`config.mk`:
```
export PLATFORM = asap7
export DESIGN_NAME = instr_fetch
export DESIGN_NICKNAME = d
export VERILOG_FILES = /design/src/rtl/instr_fetch.sv
export SDC_FILE = /design/constraint.sdc
export NUM_CORES = 1
export LEC_CHECK = 0
export BUFFER_PORTS_ARGS = -buffer_cell BUFx2_ASAP7_75t_R
export CAP_MARGIN = 20
export CORE_MARGIN = 2
export CORE_UTILIZATION = 40
export CORNER = BC
export CTS_CLUSTER_DIAMETER = 20
export CTS_CLUSTER_SIZE = 40
export DETAILED_ROUTE_END_ITERATION = 10
export SLEW_MARGIN = 25
export SYNTH_ARGS = -nofsm -noshare
export SYNTH_HDL_FRONTEND = slang
export SYNTH_SLANG_ARGS = --single-unit
```
`constraint.sdc`:
```
# times in ps, capacitances in fF
create_clock -name clk -period 257 [get_ports clk]
set_input_delay 12.85 -clock clk [delete_from_list [all_inputs] [get_ports clk]]
set_output_delay 12.85 -clock clk [all_outputs]
set_load 0.5 [all_outputs]
```
`src/rtl/instr_fetch.sv`:
```
// Instruction fetch unit: issues one request at a time, holds each fetched word
// for decode, and handles redirects. Define FETCH_ALIGN_CHECK_EN to trap misaligned redirects.
module instr_fetch #(
    parameter logic [31:0] RESET_PC  = 32'h0000_0000,
    parameter logic [31:0] NOP_INSTR = 32'h0000_0013
) (
    input  logic        clk,
    input  logic        reset,
    output logic [31:0] iaddr,
    output logic        imem_req,
    input  logic        imem_ack,
    input  logic [31:0] imem_rdata,
    output logic [31:0] idata,
    output logic [31:0] pc,
    output logic        instr_valid,
    input  logic        dec_ready,
    input  logic        redirect_valid,
    input  logic [31:0] redirect_pc,
    output logic        fetch_err
);

`ifdef FETCH_ALIGN_CHECK_EN
    typedef enum logic [2:0] {
        S_IDLE  = 3'd0,
        S_REQ   = 3'd1,
        S_VALID = 3'd2,
        S_DROP  = 3'd3,
        S_ERR   = 3'd4
    } state_t;
`else
    typedef enum logic [2:0] {
        S_IDLE  = 3'd0,
        S_REQ   = 3'd1,
        S_VALID = 3'd2,
        S_DROP  = 3'd3
    } state_t;
`endif

    state_t      r_state;
    logic [31:0] r_iaddr;
    logic [31:0] r_pc;
    logic [31:0] r_idata;
    logic [31:0] r_pend_pc;
    logic        r_req;
    logic        r_valid;

    logic [31:0] w_tgt;
    logic [31:0] w_l_pc;
    logic [31:0] w_pc_inc;
    logic        w_do_launch;

`ifdef FETCH_ALIGN_CHECK_EN
    logic        r_err;
    logic        r_pend_bad;
    logic        w_bad;
    logic        w_l_bad;

    assign w_tgt   = redirect_pc;
    assign w_bad   = |redirect_pc[1:0];
    assign w_l_bad = (r_state == S_DROP && !redirect_valid) ? r_pend_bad : w_bad;
    assign fetch_err = r_err;
`else
    assign w_tgt     = redirect_pc & 32'hFFFF_FFFC;
    assign fetch_err = 1'b0;
`endif

    // A pending target from DROP is used only if no newer redirect arrives with the ack.
    assign w_l_pc   = (r_state == S_DROP && !redirect_valid) ? r_pend_pc : w_tgt;
    assign w_pc_inc = r_pc + 32'd4;

    // Launch = start a fresh request now; no older request is left outstanding.
    always_comb begin
        w_do_launch = 1'b0;
        case (r_state)
            S_IDLE:  w_do_launch = redirect_valid;
            S_REQ:   w_do_launch = redirect_valid && imem_ack;
            S_VALID: w_do_launch = redirect_valid;
            S_DROP:  w_do_launch = imem_ack;
            default: w_do_launch = 1'b0;
        endcase
    end

    always_ff @(posedge clk) begin
        if (reset) begin
            r_state   <= S_IDLE;
            r_iaddr   <= RESET_PC;
            r_pc      <= RESET_PC;
            r_idata   <= NOP_INSTR;
            r_pend_pc <= RESET_PC;
            r_req     <= 1'b0;
            r_valid   <= 1'b0;
`ifdef FETCH_ALIGN_CHECK_EN
            r_err      <= 1'b0;
            r_pend_bad <= 1'b0;
`endif
        end else if (w_do_launch) begin
            r_valid <= 1'b0;
            r_idata <= NOP_INSTR;
`ifdef FETCH_ALIGN_CHECK_EN
            if (w_l_bad) begin
                r_state <= S_ERR;
                r_req   <= 1'b0;
                r_err   <= 1'b1;
            end else
`endif
            begin
                r_state <= S_REQ;
                r_req   <= 1'b1;
                r_iaddr <= w_l_pc;
                r_pc    <= w_l_pc;
            end
        end else begin
            case (r_state)
                S_IDLE: begin
                    r_state <= S_REQ;
                    r_req   <= 1'b1;
                end
                S_REQ: begin
                    if (redirect_valid) begin
                        // Old request still in flight: keep it on the bus, remember the target.
                        r_state   <= S_DROP;
                        r_pend_pc <= w_tgt;
                        r_pc      <= w_tgt;
`ifdef FETCH_ALIGN_CHECK_EN
                        r_pend_bad <= w_bad;
`endif
                    end else if (imem_ack) begin
                        r_state <= S_VALID;
                        r_idata <= imem_rdata;
                        r_valid <= 1'b1;
                        r_req   <= 1'b0;
                    end
                end
                S_VALID: begin
                    if (dec_ready) begin
                        r_state <= S_REQ;
                        r_req   <= 1'b1;
                        r_iaddr <= w_pc_inc;
                        r_pc    <= w_pc_inc;
                        r_valid <= 1'b0;
                        r_idata <= NOP_INSTR;
                    end
                end
                S_DROP: begin
                    if (redirect_valid) begin
                        r_pend_pc <= w_tgt;
                        r_pc      <= w_tgt;
`ifdef FETCH_ALIGN_CHECK_EN
                        r_pend_bad <= w_bad;
`endif
                    end
                end
`ifdef FETCH_ALIGN_CHECK_EN
                S_ERR: begin
                    r_req   <= 1'b0;
                    r_valid <= 1'b0;
                    r_idata <= NOP_INSTR;
                end
`endif
                default: begin
                    r_state <= S_IDLE;
                    r_req   <= 1'b0;
                    r_valid <= 1'b0;
                    r_idata <= NOP_INSTR;
                end
            endcase
        end
    end

    assign iaddr       = r_iaddr;
    assign imem_req    = r_req;
    assign idata       = r_idata;
    assign pc          = r_pc;
    assign instr_valid = r_valid;

endmodule
```
# Yosys cells after proc, flatten, opt, wreduce, memory -nomap -nowiden
# Index checks and enable logic that the tools add are counted.
# word_totals
word_cells,69
out_inout_bits,99
ff_bits,131
input_bits,69
# classes
n_bitwise,3
n_addsub,1
n_eq_ne,13
n_reduce_logical,18
muxes,26
# op_table
cell,n
32-bit two-way mux,9
32-bit one-hot mux with 3 select lines,1
32-bit one-hot mux with 2 select lines,1
32-bit by 3-bit adder with 32-bit output (second input constant),1
3-bit != test (second input constant),4
3-bit one-hot mux with 4 select lines,1
3-bit AND reduction,4
3-bit two-way mux,3
1-bit two-way mux,8
2-bit != test (second input constant),4
4-bit AND reduction,2
2-bit OR reduction,4
3-bit by 2-bit equality test with 1-bit output (second input constant),2
1-bit one-hot mux with 3 select lines,2
4-bit != test (second input constant),1
1-bit one-hot mux with 4 select lines,1
2-bit nonzero test,2
3-bit by 1-bit equality test with 1-bit output (second input constant),1
3-bit zero test,1
3-bit by 1-bit != test with 1-bit output (second input constant),1
1-bit NOT,3
3-bit nonzero test,1
1-bit logical AND,2
2-bit AND reduction,1
1-bit zero test,1

# Depth between registers and ports, before layout
# depth
depth_word,5
depth_mapped,9
ltp_nobuf,5

# Least setup slack after synthesis
# Ideal clock, no wire load.
# synth_path
path_type,reg2reg
startpoint,"register r_pc[4], in the netlist pc[4]"
endpoint,"register r_iaddr[27], in the netlist iaddr[27]"
stages_incl_launch_ff,9
n_path_buf,3
t_required_ps,243.9
slack_ps,32.8
setup_ps,13.1
arrival_time_ps,211.1
synth_period_minus_slack_ps,224.2
cell_sequence,DFFHQNx1 -> OR5x1 -> BUFx6f -> OR3x1 -> BUFx6f -> BUFx12f -> OR5x1 -> OA21x2 -> AOI221x1
# synth_via
elab_chain_cells,4
# synth_rtl
item,line,text
"start, declared",41,logic [31:0] r_pc;
"start signal, assigned",110,r_pc <= w_l_pc;
"start signal, assigned",123,r_pc <= w_tgt;
"start signal, assigned",139,r_pc <= w_pc_inc;
32-bit by 3-bit adder with 32-bit output,69,assign w_pc_inc = r_pc + 32'd4;
32-bit two-way mux,135,if (dec_ready) begin
32-bit two-way mux,113,case (r_state)
32-bit two-way mux,96,end else if (w_do_launch) begin
"end signal, assigned",109,r_iaddr <= w_l_pc;
"end signal, assigned",138,r_iaddr <= w_pc_inc;
"end, declared",40,logic [31:0] r_iaddr;
# No other way between the ends. The select of a mux whose other input is x is not followed.
# A chain may end at the register's enable or synchronous reset.

# Worst setup path in the final report
# layout_path
startpoint,"register r_pc[17], in the netlist pc[17]"
endpoint,"register r_pc[26], in the netlist pc[26]"
# layout_via
elab_chain_cells,4
# layout_rtl
item,line
32-bit by 3-bit adder with 32-bit output,69
32-bit two-way mux,135
32-bit one-hot mux with 2 select lines,113
32-bit two-way mux,96
# No other way between the ends. The select of a mux whose other input is x is not followed.

==> impl_results.md <==
* Pwr/cell area at about 16000 nW/um^2
* Leak at approximately 89 nW
* Critical Path RT at 304 ps
* Simple-gate portion of the synthesized area at 0.245
* Post-route minimum period at roughly 230 ps
* Fmax at around 4.3 GHz
* Worst-path clk slew at between 10 and 15 ps
* Final worst setup slack at 25.9 ps
* Final hold violation count at 0
* CTS H-tree depth at 4
* Hpwl dp at 2100 microns
* Yosys warning count at 1
* CP Launch Point: pc[17]
* Initial core utilization at 0.408
* Worst-path fanout max at 8
* Pins Over Slew Limit at 0
* CTS tree: built
* Reg-to-Reg Start: pc[17]
* Seq. cell area at 37.0 sq um
* RSZ-0062 raised after global routing: false
* Worst Hold Class: input pin to flip-flop
* Port bufs at 162
* Period utilisation layout at 0.899
* CP Class: flip-flop to flip-flop
* Setup TNS at 0 ps
* M3 WL at 1360 microns
* RR Endpoint: pc[26]
* Vias at roughly 9.6k
* Final Setup Violations at 0
* Die height at 20.4 microns
* First-pass GRT wire length at 4640 microns
* Via density at 7.18
* Post-synth ARST share at 0
* Worst-margin pin slew at ~110 ps
* VDD IR-drop max at 6260 uV
* Detail Route M4 WL at 369 microns
* Mapped Cells at 860
* Layout Cells excl Fill at 1334
* Area occupied by multi-input gates at 59.6 sq um
* Nets at 1270
* Area Overhead vs Synth at 32.3%
* GRT overflow at 0
* Core region area at about 260 sq um
* DIE AREA at 416 sq um
* Worst setup path endpoint: pc[26]
* Num CTS Buffers at 17
* Antenna diodes at 0
* Ys flop type: DFFHQNx1
* Total power draw at about 2.3 mW
* Clock Tree Buf Depth at 2
* Max Cap Viol at 0
* Fillers at around 1.4k
* DRT Wirelength at 3050 microns
* Vias in the first global route at 8678
* Avg Cell Area, Syn at 0.125 sq um
* GP Congestion at around 0.56
* Clock latency at the later pin of the worst-skew pair at 63 ps
* DR iter-0 viols at 188
* Die Width at 20.4 microns
* Num rows at 60
* CP endpoint kind: flip-flop
* Place WS at a little over 30 ps
* Status: completed
* Netlist Area Pre-Place at 108 sq um
* Most numerous cell in the Yosys netlist: DFFHQNx1
* Critical path startpoint category: flip-flop
* Clock skew at 4.20 ps
* Synth top cells by count: 127 x DFFHQNx1, 111 x INVx1, 79 x AND2x2
* Largest net degree at the start of global routing at between 40 and 50
* Post-synth top area share at 0.344
* Clock Sinks at 127
* R2r worst-path depth at 6
* Synth cell types at 38
* Max-slew headroom at 0.647
* DR DRC count at 0
* Xor and xnor area share after synthesis at 0.00894
* Placed cells at 1109
* Area contributors post-synth: DFFHQNx1 34%, OA211x2 7.0%, AND2x2 6.4%
* Root Buffer: BUFx4
* Compound-gate portion of the synthesized area at 0.300
* Antenna Nets Post-Route at 0
* Adder-Cell Fraction of Synth Area at 0
* Main combinational cell family by area after synthesis: compound AO/OA/AOI/OAI gates
* Synth area leader: DFFHQNx1
* R2R setup slack at 26 ps
* Total track usage at 0.0866
* M2 Wirelength at 1210 microns
* Post-synthesis register bit count at 127
* Share of layout cells above drive strength 1 at 0.538
* Seq/Total Area, Yosys at 0.344
* CP Data Arrival Time at 278 ps
* Ports at 168
* Wirelength per Cell at 2.29 microns
* DR pass1 iterations at 4
* WHS Path Cells at 4
## metal layers
metal	part of all wire	track usage	vias up
M7	0	0	-
M2	0.40	0.197	5196
M3	0.45	0.164	586
M4	0.12	0.0409	94
M5	0.034	0.0219	0
M6	0	0	0
M1	-	-	3703
## how the worst min path moves through the flow
stage                                from       endpoint
after floorplan           redirect_pc[24]         pc[24]
after global placement    redirect_pc[14]  r_pend_pc[14]
after detailed placement  redirect_pc[24]         pc[24]
after CTS                 redirect_pc[20]  r_pend_pc[20]
after global routing      redirect_pc[30]  r_pend_pc[30]
final                     redirect_pc[30]  r_pend_pc[30]
## power breakdown
| group | switching [mW] | total, mW | internal, mW |
|---|---|---|---|
| logic | 0.219 | 0.476 | 0.257 |
| clock network | 0.370 | 1.03 | 0.656 |
| registers | 0.0385 | 0.846 | 0.808 |
| total | 0.627 | 2.35 | 1.72 |
## cell usage in the layout (no fill, tap or decap), types with 2 or more instances in the layout
cell type / netlist / routed
BUFx2: 69 / 356
DFFHQNx1: 127 / 127
NOR2x1: 30 / 30
OA31x2: 11 / 11
NOR3x1: 5 / 5
INVx6: 0 / 2
OAI21x1: 6 / 6
AO221x1: 12 / 12
AND2x2: 79 / 79
OR5x1: 6 / 6
OA211x2: 65 / 65
XNOR2x2: 5 / 5
OR4x1: 8 / 8
BUFx12: 0 / 2
AND3x1: 26 / 26
TIELOx1: 1 / 3
OR3x1: 54 / 54
BUFx3: 2 / 31
AO32x1: 36 / 36
OA221x2: 2 / 2
AOI211x1: 11 / 11
NAND2x1: 61 / 60
OA21x2: 39 / 39
BUFx24: 0 / 4
AO22x1: 3 / 3
BUFx10: 0 / 16
INVx1: 111 / 111
AOI22x1: 3 / 3
AOI221x1: 25 / 25
AO21x1: 24 / 24
AOI21x1: 6 / 6
AND4x1: 4 / 4
OR2x2: 17 / 17
INVx5: 0 / 2
BUFx6f: 4 / 11
CKINVDCx5p33: 0 / 3
## metrics by stage
stage           util  hold WS [ps]  area, sq um
3_3_place_gp   0.459          36.7          121
2_1_floorplan      -          19.1          108
5_1_grt        0.539         0.273          142
3_5_place_dp   0.459          36.8          121
6_report       0.539          1.87          142
4_1_cts        0.539        0.0231          142
## cell type report
cell class / instances / area share
inverters: 111 / 0.0341
multi-input cells: 544 / 0.418
flip-flops and latches: 127 / 0.260
clock inverters: 8 / 0.0103
clock buffers: 24 / 0.0397
tie cells: 3 / 0.000921
repair buffers: 397 / 0.212
well taps: 120 / 0.0246
## kinds of logic after synthesis
logic type	count (synthesis)
other	1
DFF	127
and+or+nand+nor	292
xor gates and xnor gates	6
AOI/OAI and AO/OA	246
buffers and inverters	188
## critical path, stage by stage (launching register included)
cell and delay (ps):
DFFHQNx1 49, OR5x1 56, NOR2x1 31, AND4x1 38, AOI22x1 13, BUFx2 16, AOI221x1 10
## flip-flops by register name, indices dropped and copies added, names as in the netlist
register     count
imem_req         1
iaddr           31
instr_valid      1
idata           32
r_pend_pc       30
r_state          2
pc              30
## what timing repair did
| item | CTS | global route |
|---|---|---|
| resized for setup | 0 | 0 |
| hold endpoints to repair | 106 | 2 |
| hold buffers | 191 | 2 |
| setup buffers | 0 | 0 |
Power figures use the tool's default switching activity.
